===== config.mk =====
export PLATFORM = asap7
export DESIGN_NAME = set_bit_sequencer
export DESIGN_NICKNAME = d
export VERILOG_FILES = /design/src/rtl/set_bit_sequencer.sv
export SDC_FILE = /design/constraint.sdc
export NUM_CORES = 1
export LEC_CHECK = 0
export BUFFER_PORTS_ARGS = -buffer_cell BUFx4_ASAP7_75t_R
export CORE_ASPECT_RATIO = 1.25
export CORE_UTILIZATION = 25
export CORNER = BC
export CTS_CLUSTER_DIAMETER = 5
export DETAILED_ROUTE_END_ITERATION = 12
export PLACE_DENSITY_LB_ADDON = 0.1
export SETUP_SLACK_MARGIN = 2.0
export SLEW_MARGIN = 40
export SYNTH_ARGS = -nofsm -noshare
export SYNTH_HDL_FRONTEND = slang
export SYNTH_SLANG_ARGS = --single-unit

===== constraint.sdc =====
# times in ps, capacitances in fF
create_clock -name clk -period 590 [get_ports clk]
set_input_delay 59 -clock clk [delete_from_list [all_inputs] [get_ports clk]]
set_output_delay 59 -clock clk [all_outputs]
set_load 1 [all_outputs]

===== src/rtl/set_bit_sequencer.sv =====
// -----------------------------------------------------------------------------
// set_bit_sequencer
//
// Turns a request vector into a stream of set-bit indices, starting with the
// lowest. An accepted vector is held in `pending`. Each accepted output beat
// reports the index of the lowest set bit still pending, then clears that bit.
// When the last bit has been delivered the block can take a new vector in the
// same cycle, so consecutive vectors stream with no gap between them.
//
// Optional feature (compile-time macro):
//   SET_BIT_SEQUENCER_NULL_EN - an all-zero vector produces one "null" beat
//                               (out_index=0, out_last=1, out_null=1). When the
//                               macro is undefined, zero vectors are dropped
//                               and out_null is tied to 0.
//
// Parameters:
//   INPUTBITWIDTH   width of the request vector (>= 2)
//   OUTPUTBITWIDTH  index width, derived as $clog2(INPUTBITWIDTH); leave as is
//
// Ports:
//   clk        rising-edge clock
//   rst_n      asynchronous active-low reset
//   flush      synchronous abort; discards the pending vector
//   in_valid   in_data is presented
//   in_ready   block can accept a vector this cycle
//   in_data    request vector
//   out_valid  out_index is valid
//   out_ready  consumer accepts the current beat
//   out_index  index of the lowest set bit still pending
//   out_last   current beat is the final bit of the vector
//   out_null   current beat reports an all-zero vector
//   busy       a vector is pending
// -----------------------------------------------------------------------------
module set_bit_sequencer #(
  parameter int INPUTBITWIDTH  = 16,
  parameter int OUTPUTBITWIDTH = $clog2(INPUTBITWIDTH)
) (
  input  logic                      clk,
  input  logic                      rst_n,
  input  logic                      flush,
  input  logic                      in_valid,
  output logic                      in_ready,
  input  logic [INPUTBITWIDTH-1:0]  in_data,
  output logic                      out_valid,
  input  logic                      out_ready,
  output logic [OUTPUTBITWIDTH-1:0] out_index,
  output logic                      out_last,
  output logic                      out_null,
  output logic                      busy
);

  localparam logic [INPUTBITWIDTH-1:0] ONE = INPUTBITWIDTH'(1);

  // ---------------------------------------------------------------------------
  // State encoding
  // ---------------------------------------------------------------------------
`ifdef SET_BIT_SEQUENCER_NULL_EN
  typedef enum logic [1:0] {
    IDLE      = 2'd0,
    RUN       = 2'd1,
    NULL_BEAT = 2'd2
  } state_t;
  // Where an accepted all-zero vector goes.
  localparam state_t EMPTY_STATE = NULL_BEAT;
`else
  typedef enum logic [1:0] {
    IDLE = 2'd0,
    RUN  = 2'd1
  } state_t;
  localparam state_t EMPTY_STATE = IDLE;
`endif

  state_t                     state_reg;
  state_t                     state_next;
  logic [INPUTBITWIDTH-1:0]   pending_reg;
  logic [INPUTBITWIDTH-1:0]   pending_next;

  // ---------------------------------------------------------------------------
  // Datapath: lowest-set-bit isolation and its binary index
  // ---------------------------------------------------------------------------
  logic [INPUTBITWIDTH-1:0]   isolated;   // one-hot lowest set bit (or 0)
  logic [INPUTBITWIDTH-1:0]   remainder;  // pending with lowest bit cleared
  logic [OUTPUTBITWIDTH-1:0]  index_enc;

  // Two's complement trick: x & -x keeps only the lowest set bit,
  // x & (x-1) clears it.
  assign isolated  = pending_reg & (~pending_reg + ONE);
  assign remainder = pending_reg & (pending_reg - ONE);

  // One-hot to binary: index bit b is set when the isolated bit sits at a
  // position whose binary value has bit b set. Because `isolated` is one-hot,
  // an OR over those positions is an exact encoder with no priority chain.
  genvar gi;
  generate
    for (gi = 0; gi < OUTPUTBITWIDTH; gi++) begin : g_index_bit
      logic [INPUTBITWIDTH-1:0] sel_mask;

      always_comb begin
        sel_mask = '0;
        for (int j = 0; j < INPUTBITWIDTH; j++) begin
          sel_mask[j] = (((j >> gi) & 1) == 1);
        end
      end

      assign index_enc[gi] = |(isolated & sel_mask);
    end
  endgenerate

  // ---------------------------------------------------------------------------
  // Output decode: everything except in_ready comes from registers only
  // ---------------------------------------------------------------------------
  logic in_run;
  logic in_null;
  logic beat_done;
  logic last_done;
  logic accept;

  assign in_run = (state_reg == RUN);

`ifdef SET_BIT_SEQUENCER_NULL_EN
  assign in_null = (state_reg == NULL_BEAT);
`else
  assign in_null = 1'b0;
`endif

  assign out_valid = in_run | in_null;
  // In NULL_BEAT pending is zero, so remainder is zero and out_last is 1.
  assign out_last  = out_valid & (remainder == '0);
  assign out_index = in_run ? index_enc : '0;
  assign out_null  = in_null;
  assign busy      = (state_reg != IDLE);

  assign beat_done = out_valid & out_ready;
  assign last_done = beat_done & out_last;

  // A new vector is taken either when idle or in the cycle the final beat
  // of the current vector is consumed, which gives back-to-back streaming.
  // A flush cycle refuses input so nothing is loaded and then discarded.
  assign in_ready = ~flush & ((state_reg == IDLE) | last_done);
  assign accept   = in_valid & in_ready;

  // ---------------------------------------------------------------------------
  // Next-state logic
  // ---------------------------------------------------------------------------
  always_comb begin
    state_next   = state_reg;
    pending_next = pending_reg;

    case (state_reg)
      IDLE: begin
        // Waits for a vector; loading is handled below.
      end

      RUN: begin
        if (out_ready) begin
          pending_next = remainder;
          if (out_last) begin
            state_next = IDLE;
          end
        end
      end

`ifdef SET_BIT_SEQUENCER_NULL_EN
      NULL_BEAT: begin
        if (out_ready) begin
          state_next = IDLE;
        end
      end
`endif

      default: begin
        state_next   = IDLE;
        pending_next = '0;
      end
    endcase

    // Load covers both the IDLE case and the last-beat overlap from a
    // running state; it overrides the retire above.
    if (accept) begin
      pending_next = in_data;
      state_next   = (|in_data) ? RUN : EMPTY_STATE;
    end

    // Flush wins over everything, including a beat handshake in this cycle.
    if (flush) begin
      state_next   = IDLE;
      pending_next = '0;
    end
  end

  // ---------------------------------------------------------------------------
  // State registers
  // ---------------------------------------------------------------------------
  always_ff @(posedge clk or negedge rst_n) begin
    if (!rst_n) begin
      state_reg   <= IDLE;
      pending_reg <= '0;
    end else begin
      state_reg   <= state_next;
      pending_reg <= pending_next;
    end
  end

endmodule

* After elaboration in Yosys (flattened, before gate mapping) *
Index checks and enable logic that the tools add are counted.

cells by class
  add/sub/neg operators = 2
  multiply operators = 0
  divide/modulo/power cells = 0
  order comparisons = 0
  eq/ne operators = 4
  shifts and indexed selects = 0
  mux-type cells = 11
  bitwise gates (word level) = 10
  reductions and logical operators = 10

operator list
  cell                   number
  $mux 16                3
  $and 16x16->16         2
  $pmux 16 s2            1
  $reduce_or 8->1        4
  $add 16x1->16 const B  1
  $logic_not 16->1       1
  $not 16->16            1
  $reduce_or 16->1       1
  $sub 16x1->16 const B  1
  $mux 2                 4
  $ne 4x3->1 const B     2
  $and 1x1->1            5
  $mux 4                 1
  $pmux 2 s2             1
  $ne 3x3->1 const B     1
  $reduce_and 3->1       1
  $eq 2x1->1 const B     1
  $logic_not 2->1        1
  $reduce_and 2->1       1
  $reduce_bool 2->1      1
  $mux 1                 1
  $not 1->1              1
  $or 1x1->1             1

storage, ports and cells
  register bits after elaboration = 18
  latch bits = 0
  RAM bits = 0
  memory bits (read-only) = 0
  input port bits = 21
  output and inout port bits = 9
  word-level logic and storage cells = 39
  memories kept = 0

* Depth between registers and ports, before layout *
Gate-level depths: netlist (run 1).

  word-level depth = 10
  mapped depth = 10

* Worst setup path before layout (run 1) *
No wires, ideal clock.

  kind = reg2reg
  start point = register pending_reg[3]
  end point = register pending_reg[14]
  library setup time = 14.7 ps
  arrival time = 250.5 ps
  required time = 575.3 ps
  path slack = 324.9 ps
  stages on the path, launching flop included = 11
  path buffers = 3
  cells stage by stage = DFFASRHQNx1 > BUFx6f > AND4x2 > BUFx6f > AND5x2 > MAJx2 > AND3x1 > AND4x2 > OR2x2 > BUFx6f > AO22x2

on the way
  word-level cells in the longest chain between the ends = 10
  elaborated cells between the ends (all ways) = 15

RTL lines
  element                                                              line  text
  from (decl)                                                          75    logic [INPUTBITWIDTH-1:0] pending_reg;
  from (signal assigned)                                               200   pending_reg <= pending_next;
  $sub 16x1->16                                                        88    assign remainder = pending_reg & (pending_reg - ONE);
  $and 16x16->16 *                                                     88
  $logic_not 16->1                                                     128   assign out_last = out_valid & (remainder == '0);
  $and 1x1->1                                                          128
  $and 1x1->1                                                          134   assign last_done = beat_done & out_last;
  $or 1x1->1                                                           139   assign in_ready = ~flush & ((state_reg == IDLE) | last_done);
  $and 1x1->1                                                          139
  $and 1x1->1                                                          140   assign accept = in_valid & in_ready;
  $ne 4x3->1 (no source line) (tied with other cells)                  --
  $reduce_and 2->1 (no source line) / $mux 16 (equally long branches)  --

Every way passes the cells marked *; elsewhere a longest branch is shown, timed or not. The select of a mux whose other input is x is not followed.
A chain may end at the register's enable or synchronous reset.

* Worst setup path in the final report (run 1) *
  start point = register state_reg[0]
  end point = output port in_ready

on the way
  word-level cells in the longest chain between the ends = 5
  elaborated cells between the ends (all ways) = 7

RTL lines
  element                         line      text
  from (decl)                     73        state_t state_reg;
  from (signal assigned)          199       state_reg <= state_next;
  $eq 2x1->1                      118       assign in_run = (state_reg == RUN);
  $and 1x1->1 (on tied branches)  133, 128
  $and 1x1->1                     134
  $or 1x1->1 *                    139
  $and 1x1->1 *                   139
  to (decl)                       42        output logic in_ready,

Every way passes the cells marked *; elsewhere a longest branch is shown, timed or not.

==> flow_summary_export.csv, run 1 <==
group,metric,value,unit
cts,cts-root-buf,"BUFx2",
routing,wl_m4,39,um
sta,setup_viol_count_final,0,
sta,tightest_slew,130,ps
routing,drc_errors,0,
floorplan,die_h,12.7,um
layout,diodes,0,
layout,final_cell_mix,"BUFx4, INVx1, DFFASRHQNx1, TIEHIx1, AO21x1",
synthesis,ys.flop_type,"DFFASRHQNx1",
critical_path,endpoint_kind,"output port",
floorplan,core.rowCount,39,
power,p_sw,0.0527,mW
critical_path,crit_fanout,15,
cts,insertion_delay,35,ps
synthesis,postSynthAreaPerCell,0.124,um^2
sta,fin_crit,337,ps
critical_path,crit_path_start_kind,"register",
layout,largest_register_ffs,16,
floorplan,die_x,10.6,um
layout,layout_commonest_cell,"BUFx4",
sta,max_freq,2970,MHz
routing,top_layer,"M5",
placed_design,placed_area,26.8,um^2
cts,htree_levels,1,
cts,post_cts_resized,0,
routing,drtAntennaViolNets,0,
sta,relSlewSlack,59.5,%
global_route,grt_pass1_vias,1744,
global_route,grtUsageTotal,5.97,%
synthesis,syn_inst,184,
power,pwr_density_cell,4640,mW/mm^2
routing,wl_m2,247,um
cts,tritoncts,"done",
power,p_seq_share,31.0,%
layout,layout-drive-gt1-share,38.6,%
sta,fin_worst_skew,3.26,ps
synthesis,ys_warn_count,1,
power,clockPowerShare,19.9,%
synthesis,synthTopCellsByArea,"DFFASRHQNx1, AO21x1, OA21x2",
synthesis,synth_top_cell_area_share,28.2,%
sta,period_share,57.2,%
critical_path,cp.arrival,278,ps
global_route,overflow,0,
power,p_comb_share,49.1,%
routing,drt_iter0_drc,50,
sta,rsz0062_at_grt,"no",
placed_design,dp_cells,289,
critical_path,reg2reg_slack,295,ps
synthesis,syn-cell-area,22.9,um^2
synthesis,yosys.area.top_type,"DFFASRHQNx1",
floorplan,dieArea,134,um^2
routing,wl_m3,337,um
power,leakagePower,13.8,nW
global_route,grt_pass1_wl,974,um
floorplan,coreArea,89.3,um^2
cts,hold_buffers,0,
routing,wire_per_inst,2.18,um
power,peakVddDrop,1.02,mV
layout,syn_to_final_growth,18.5,%
routing,route.vias.total,1855,
status,status,"completed",
synthesis,synth_cell_types,37,
flow_run,drv_cap,0,
critical_path,cp.required,531,ps
global_route,grt_max_degree,18,
power,swShare,41.9,%
placed_design,post-dp-hpwl,490,um
routing,drt_pass1_iterations,2,
synthesis,ys_ff_latch,17,
sta,hold_viol,0,
placed_design,portBuffers,28,
placed_design,gp_congestion,0.524,
critical_path,criticalPathCategory,"register to output port",
layout,fin_cells,293,
cts,clk_pin_slew,26,ps
routing,wl,640,um
cts,cts_sinks,17,
cts,cts_buffers,3,
cts,post-cts-setup-buffers,0,
layout,design_area,27.1,um^2
layout,fin_nets,237,
synthesis,ys_seq_area_share,28.2,%
layout,fin_util,30.3,%
hold_path,hold_path_class,"input port to async pin",
sta,setup-tns-final,0,ps
power,intPower,0.0731,mW
synthesis,async_flop_share,100,%
routing,via_per_inst,6.33,
floorplan,io_pins,30,
floorplan,initial_core_util,25.6,%
cts,clockBufferDepth,2,
sta,slew_viol_final,0,
critical_path,reg2regPathDepth,7,
cells in the mapped netlist (all sizes together) (6+ instances only):
library cell,number
AND2,8
OAI22,7
BUF,17
OAI21,9
OR3,6
AND4,6
NOR2,7
AO21,25
INV,21
OA21,13
AOI21,7
AND3,11
DFFASRHQN,17
layout make-up:
cell class	instances	area, um^2
fillers	489	62.2
multi-input cells	127	13.5
flip-flops and latches	17	6.44
repair buffers	28	2.86
well taps	78	2.27
inverters	21	0.919
tie cells	18	0.787
clock buffers	4	0.292
layer usage:
| layer | global-route usage, % | vias up |
|---|---|---|
| M1 | - | 698 |
| M2 | 12.8 | 1060 |
| M3 | 12.6 | 77 |
| M4 | 1.64 | 20 |
| M5 | 1.78 | 0 |
| M6 | 0 | 0 |
| M7 | 0 | - |
logic make-up (layout without fill, tap and decap cells):
family                   after synthesis  after routing  share of synthesized area [%]
buffers and inverters                 38             53                           12.3
AO/OA/AOI/OAI                         72             72                           35.1
adder cells (fa/ha/maj)                2              2                           1.15
AND/OR/NAND/NOR                       53             53                           22.8
other                                  2             18                          0.383
flip-flops                            17             17                           28.2
final timing paths:
| path | endpoint | from |
|---|---|---|
| worst max-delay path | in_ready | state_reg[0] |
| worst min-delay path | pending_reg[4] | rst_n |
| worst max register to register | pending_reg[9] | pending_reg[2] |
| worst min register to register | pending_reg[1] | pending_reg[1] |
| max in group asynchronous | pending_reg[15] | rst_n |
| min in group clk | pending_reg[10] | in_data[10] |
power groups by stage:
stage          Clock (mW)  Combinational (mW)  Sequential (mW)
3_5_place_dp            0              0.0618           0.0401
2_1_floorplan           0              0.0547           0.0356
6_report           0.0250              0.0618           0.0390
4_1_cts            0.0260              0.0621           0.0392
5_1_grt            0.0274              0.0645           0.0396
3_3_place_gp            0              0.0623           0.0401
critical path: stages, from the launching register on:
cell and delay, ps:
DFFASRHQNx1 83, INVx1 48, OA211x2 46, AND4x1 19, NAND2x1 16, AOI21x1 8, BUFx4 22
stage by stage:
stage | hold WS, ps | power [mW] | setup WS, ps
after floorplan | 42.1 | 0.0904 | 325
after global placement | 52.6 | 0.102 | 292
after detailed placement | 52.6 | 0.102 | 292
after CTS | 24.9 | 0.127 | 248
after global routing | 23.3 | 0.132 | 239
final | 24.8 | 0.126 | 253
(Power assumes the default switching activity.)
==> run 2: changes to the inputs <==
--- a/config.mk
+++ b/config.mk
@@ -5,6 +5,7 @@
 export SDC_FILE = /design/constraint.sdc
 export NUM_CORES = 1
 export LEC_CHECK = 0
+export ABC_AREA = 1
 export BUFFER_PORTS_ARGS = -buffer_cell BUFx4_ASAP7_75t_R
 export CORE_ASPECT_RATIO = 1.25
 export CORE_UTILIZATION = 25
==> constraint.sdc (replaced) <==
# times in ps, capacitances in fF
create_clock -name clk -period 320 [get_ports clk]
set_input_delay 32 -clock clk [delete_from_list [all_inputs] [get_ports clk]]
set_output_delay 32 -clock clk [all_outputs]
set_load 1 [all_outputs]
==> run 2 against run 1 <==
Effect of this change: combinational power grew to 3.7 times the previous value; clock-buffer cell count is the same; hold slack lost 17 ps; global-route usage shrank 0.51 points; clock power grew 120%; synthesized cell count grew 13%; non-clock buffer count grew 14; cell count grew 17%; sequential power grew 74%; area after synthesis grew 10%; critical path type unchanged; wire length shrank 0.16%; largest power group unchanged; flip-flop and latch count is the same.
==> flow_summary_export.csv, run 2 <==
group,metric,value,unit
routing,wl,639,um
sta,setup_viol_count_final,0,
cts,cts_sinks,17,
routing,drt_pass1_iterations,3,
cts,cts_buffers,3,
synthesis,syn-cell-area,25.2,um^2
critical_path,reg2regPathDepth,13,
synthesis,yosys.area_share.adder,0,%
synthesis,ys.flop_type,"DFFASRHQNx1",
critical_path,worstPathBufferInverterCount,2,
synthesis,synthTopCellsByCount,"INVx1, AOI21x1, NOR2x1, OAI21x1, NAND2x1",
flow_run,drv_cap,0,
critical_path,slowest_stage,"DFFASRHQNx1",
routing,drtAntennaViolNets,0,
synthesis,synth_compound_area_share,29.0,%
layout,largest_register_ffs,16,
power,totalPowerFinal,0.349,mW
cts,insertion_delay,39,ps
critical_path,criticalPathCategory,"register to output port",
synthesis,synth_most_common_cell,"INVx1",
critical_path,critical_path.most_common_cell,"NAND2x2",
sta,max_freq,3260,MHz
sta,fin_crit,307,ps
placed_design,gp_congestion,0.549,
synthesis,async_flop_share,100,%
floorplan,coreArea,98.6,um^2
sta,tightest_slew,80.1,ps
power,peakVddDrop,2.33,mV
global_route,overflow,0,
placed_design,portBuffers,28,
synthesis,synth_top_cell_area_share,25.6,%
synthesis,ys_seq_area_share,25.6,%
synthesis,ys_warn_count,1,
critical_path,reg2reg_from,"pending_reg[2]",
sta,rsz0062_at_grt,"no",
sta,fin_worst_skew,1.94,ps
cts,clk_pin_slew,16,ps
synthesis,synthSimpleGateAreaFrac,36.1,%
sta,period_share,95.9,%
critical_path,crit_start,"pending_reg[2]",
placed_design,post-dp-hpwl,495,um
cts,cts-root-buf,"BUFx4",
synthesis,syn_inst,208,
critical_path,endpoint_kind,"output port",
floorplan,die_x,11.0,um
global_route,grt_max_degree,18,
critical_path,worst_path_dominant_cell_family,"simple AND/OR/NAND/NOR gates",
power,leakagePower,17.6,nW
synthesis,synth_cell_types,27,
global_route,grtUsageTotal,5.47,%
sta,setup-tns-final,0,ps
critical_path,crit_path_start_kind,"register",
floorplan,core.rowCount,41,
routing,via_per_inst,5.57,
routing,drt_iter0_drc,22,
critical_path,cp.required,288,ps
synthesis,synth_comb_area_leader,"simple AND/OR/NAND/NOR gates",
synthesis,postSynthAreaPerCell,0.121,um^2
placed_design,dp_slack,25.2,ps
critical_path,crit_fanout,8,
sta,holdWs,7.70,ps
synthesis,yosys.area.top_type,"DFFASRHQNx1",
sta,setup_ws,13.3,ps
hold_path,hold_path_class,"input port to async pin",
synthesis,synth-xor-area-share,0,%
placed_design,placed_area,30.7,um^2
layout,design_area,31.9,um^2
floorplan,initial_core_util,25.5,%
sta,hold_viol,0,
layout,fin_nets,283,
floorplan,die_h,13.2,um
routing,route.vias.total,1911,
critical_path,cp_cell_sequence,"NAND2x2, NOR2x2, NAND2x2, NOR2x1, NAND2x1, INVx1, AO32x1, AO21x1, OA21x2, BUFx4",
floorplan,io_pins,30,
critical_path,cp.arrival,275,ps
synthesis,ys_ff_latch,17,
layout,final_cell_mix,"INVx1, BUFx4, AOI21x1",
status,status,"completed",
cts,clockBufferDepth,2,
cts,htree_levels,1,
sta,slew_viol_final,0,
global_route,grt_pass1_vias,1884,
layout,layout-drive-gt1-share,25.7,%
routing,wire_per_inst,1.86,um
layout,nFillCells,533,
synthesis,synthTopCellsByArea,"DFFASRHQNx1, AOI21x1, OAI21x1",
sta,relSlewSlack,75.0,%
critical_path,cpPeakStageDelay,56,ps
critical_path,reg2reg_to,"pending_reg[7]",
cts,tritoncts,"done",
critical_path,cp.depth,10,
power,pwr_density_cell,11000,mW/mm^2
floorplan,dieArea,145,um^2
layout,syn_to_final_growth,26.7,%
critical_path,reg2reg_slack,32,ps
layout,diodes,0,
critical_path,worstSetupEndpoint,"out_index[0]",
routing,drc_errors,0,
global_route,grt_pass1_wl,975,um
## run 2: how the worst min path moves through the flow
stage                     startpoint        endpoint  slack (ps)  cells past startpoint
after floorplan                rst_n  pending_reg[0]          15                      0
after global placement         rst_n  pending_reg[8]          41                      1
after detailed placement       rst_n  pending_reg[8]          41                      1
after CTS                      rst_n  pending_reg[8]           8                      2
after global routing           rst_n  pending_reg[8]           8                      2
final                          rst_n  pending_reg[7]           8                      2
## run 2: final cells by class
| cell class | instances | area [um^2] | area share (%) |
|---|---|---|---|
| Tie cell | 18 | 0.787 | 2.47 |
| Clock buffer | 4 | 0.379 | 1.19 |
| Inverter | 31 | 1.36 | 4.26 |
| Timing Repair Buffer | 42 | 4.07 | 12.8 |
| Multi-Input combinational cell | 149 | 16.4 | 51.6 |
| Tap cell | 82 | 2.39 | 7.51 |
| Sequential cell | 17 | 6.44 | 20.2 |
## run 2: through the flow
stage,utilization (%),instances
2_1_floorplan,-,224
3_3_place_gp,31.2,331
3_5_place_dp,31.2,331
4_1_cts,31.6,336
5_1_grt,32.3,343
6_report,32.3,343
## run 2: cell families after synthesis
group                  count (synthesis)
and+or+nand+nor                       85
AOI/OAI and AO/OA                     64
other                                  2
DFF                                   17
buffers and inverters                 40
## run 2: report_power, final
| part | switching (mW) | leakage, nW | internal, mW |
|---|---|---|---|
| Combinational | 0.140 | 15.6 | 0.0864 |
| Sequential | 0.00811 | 1.73 | 0.0597 |
| Clock | 0.0288 | 0.272 | 0.0266 |
## run 2: what timing repair did
item | in CTS | in global routing
pin swaps | 1 | 4
endpoints found under the hold margin | 17 | 0
gates resized for setup | 0 | 1
hold buffers | 1 | 0
setup buffers | 0 | 7
endpoints found under the setup margin | 1 | 2
gates cloned | 0 | 0
## run 2: routing by layer
| layer | up-vias | share of wire [%] | wire length, um | global-route usage [%] |
|---|---|---|---|---|
| M7 | - | 0 | 0 | 0 |
| M6 | 0 | 0 | 0 | 0 |
| M5 | 0 | 4.1 | 26 | 2.08 |
| M4 | 20 | 4.7 | 30 | 1.08 |
| M3 | 67 | 52 | 331 | 11.6 |
| M2 | 1050 | 39 | 251 | 11.7 |
| M1 | 774 | - | - | - |
## run 2: worst register-to-register path: cells and delay by family (launching register included)
kind	cells	stage delay, ps
flops	1	56
simple gates	8	156
buf+inv	1	16
compound gates	4	55
==> run 3: changes to the inputs <==
--- a/config.mk
+++ b/config.mk
@@ -6,12 +6,12 @@
 export NUM_CORES = 1
 export LEC_CHECK = 0
 export ABC_AREA = 1
-export BUFFER_PORTS_ARGS = -buffer_cell BUFx4_ASAP7_75t_R
 export CORE_ASPECT_RATIO = 1.25
-export CORE_UTILIZATION = 25
+export CORE_UTILIZATION = 47
 export CORNER = BC
 export CTS_CLUSTER_DIAMETER = 5
 export DETAILED_ROUTE_END_ITERATION = 12
+export DONT_BUFFER_PORTS = 1
 export PLACE_DENSITY_LB_ADDON = 0.1
 export SETUP_SLACK_MARGIN = 2.0
 export SLEW_MARGIN = 40
==> run 3 against run 2 <==
Effect of this change: clock power down 21%; utilization up 24 points; register-to-register slack got worse by 10 ps; setup slack improved by 8.7 ps; critical path type is now register to register; sequential power about the same; combinational power is 15% lower; global-route usage rose by 3.1 points.
==> flow_summary_export.csv, run 3 (same netlist as run 2, synthesis figures left out) <==
group,metric,value,unit
sta,rsz0062_at_grt,"no",
routing,top_layer,"M5",
routing,wl_m4,33,um
routing,drt_pass1_iterations,3,
power,intPower,0.136,mW
floorplan,io_pins,30,
global_route,overflow,0,
critical_path,crit_start,"pending_reg[2]",
placed_design,portBuffers,0,
global_route,grt_pass1_wl,902,um
cts,post_cts_resized,0,
layout,nFillCells,335,
power,peakVddDrop,2.59,mV
critical_path,worstPathBufferInverterCount,0,
layout,layout-drive-gt1-share,19.4,%
routing,drt_iter0_drc,11,
sta,slew_viol_final,0,
routing,via_per_inst,6.32,
critical_path,reg2reg_slack,22,ps
layout,final_cell_mix,"INVx1, AOI21x1, OAI21x1, NOR2x1, BUFx2",
hold_path,hold_path_class,"input port to register",
sta,setup-tns-final,0,ps
status,status,"completed",
layout,layout_commonest_cell,"INVx1",
critical_path,slowest_stage,"DFFASRHQNx1",
critical_path,reg2reg_from,"pending_reg[2]",
sta,max_freq,3360,MHz
floorplan,dieArea,86.9,um^2
power,p_seq_share,22.3,%
power,p_comb_share,63.3,%
power,clockPowerShare,14.4,%
cts,htree_levels,1,
cts,tritoncts,"done",
hold_path,worst_hold_path.num_cells,3,
cts,post-cts-setup-buffers,0,
cts,cts-root-buf,"BUFx2",
placed_design,dp_slack,27.2,ps
cts,clk_pin_slew,24,ps
placed_design,gp_congestion,0.561,
layout,diodes,0,
power,swShare,55.1,%
routing,wl,565,um
critical_path,reg2regPathDepth,12,
power,pwr_density_cell,10600,mW/mm^2
layout,largest_register_ffs,16,
layout,syn_to_final_growth,14.1,%
power,p_sw,0.167,mW
sta,fin_crit,298,ps
global_route,grtUsageTotal,8.57,%
floorplan,die_x,8.54,um
routing,drc_errors,0,
cts,cts_sinks,17,
cts,cts_buffers,3,
placed_design,post-dp-hpwl,448,um
routing,drtAntennaViolNets,0,
cts,insertion_delay,33,ps
critical_path,cp.depth,12,
critical_path,cp_cell_sequence,"NAND2x1, NOR2x2, NAND2x2, NOR2x1, NOR2x1, NOR2x1, NAND2x1, OAI21x1, NAND2x2, OAI21x1, NAND2x2, OAI21x1",
flow_run,drv_cap,0,
critical_path,crit_path_start_kind,"register",
sta,fin_worst_skew,2.72,ps
sta,setup_ws,22.0,ps
sta,period_share,93.1,%
cts,clockBufferDepth,2,
power,leakagePower,15.2,nW
critical_path,endpoint_kind,"register",
sta,tightest_slew,77.9,ps
critical_path,cp.required,351,ps
critical_path,reg2reg_to,"pending_reg[13]",
floorplan,core.rowCount,29,
routing,route.vias.total,1896,
layout,fin_nets,264,
routing,wl_m3,311,um
critical_path,crit_fanout,15,
critical_path,cpPeakStageDelay,55,ps
global_route,grt_pass1_vias,1910,
routing,wl_m2,203,um
critical_path,worst_path_dominant_cell_family,"simple AND/OR/NAND/NOR gates",
routing,wire_per_inst,1.88,um
sta,relSlewSlack,75.7,%
critical_path,criticalPathCategory,"register to register",
global_route,grt_max_degree,18,
floorplan,die_h,10.2,um
sta,hold_viol,0,
critical_path,cp.arrival,329,ps
critical_path,worstSetupEndpoint,"pending_reg[13]",
sta,setup_viol_count_final,0,
floorplan,initial_core_util,49.6,%
floorplan,coreArea,50.7,um^2
-- run 3: layout make-up --
cell class                 instances  area [um^2]  share of cell area [%]
tap                               58         1.69                    5.89
sequential                        17         6.44                    22.5
multi-input combinational        149         16.4                    57.1
inverter                          31         1.36                    4.73
timing repair buffer              23         1.75                    6.10
clock buffer                       4        0.292                    1.02
tie                               18        0.787                    2.74
-- run 3: routing by layer --
metal	GRT usage [%]	vias up
M7	0	-
M6	0	0
M5	2.02	0
M4	1.84	16
M3	19.9	80
M2	17.2	1064
M1	-	736
-- run 3: how the worst min path moves through the flow --
stage | start | to | slack, ps
5_1_grt | in_data[0] | pending_reg[0] | 7
2_1_floorplan | rst_n | pending_reg[0] | 15
4_1_cts | rst_n | pending_reg[15] | 2
3_5_place_dp | rst_n | pending_reg[15] | 16
6_report | in_data[0] | pending_reg[0] | 8
3_3_place_gp | rst_n | pending_reg[15] | 15
-- run 3: stage by stage --
stage	std cells	util (%)	power, mW	area, um^2	hold WS (ps)
6_report	300	56.6	0.303	28.7	8.03
3_5_place_dp	278	53.4	0.254	27.1	15.5
2_1_floorplan	224	-	0.239	25.9	15.1
5_1_grt	300	56.6	0.315	28.7	6.74
3_3_place_gp	278	53.4	0.252	27.1	15.5
4_1_cts	299	56.4	0.304	28.6	2.21
-- run 3: power by group through the flow --
| stage | logic, mW | clock network (mW) | registers, mW |
|---|---|---|---|
| final | 0.192 | 0.0438 | 0.0675 |
| after global routing | 0.200 | 0.0465 | 0.0681 |
| after detailed placement | 0.184 | 0 | 0.0693 |
| after global placement | 0.183 | 0 | 0.0692 |
| after floorplan | 0.170 | 0 | 0.0684 |
| after CTS | 0.192 | 0.0443 | 0.0676 |
-- run 3: what timing repair did --
action	4_1_cts	5_1_grt
endpoints found under the setup margin	0	0
hold buffers	17	1
endpoints found under the hold margin	33	1
-- run 3: worst min-delay path: stages --
cell	delay [ps]
BUFx2	11
INVx1	6
OAI22x1	7
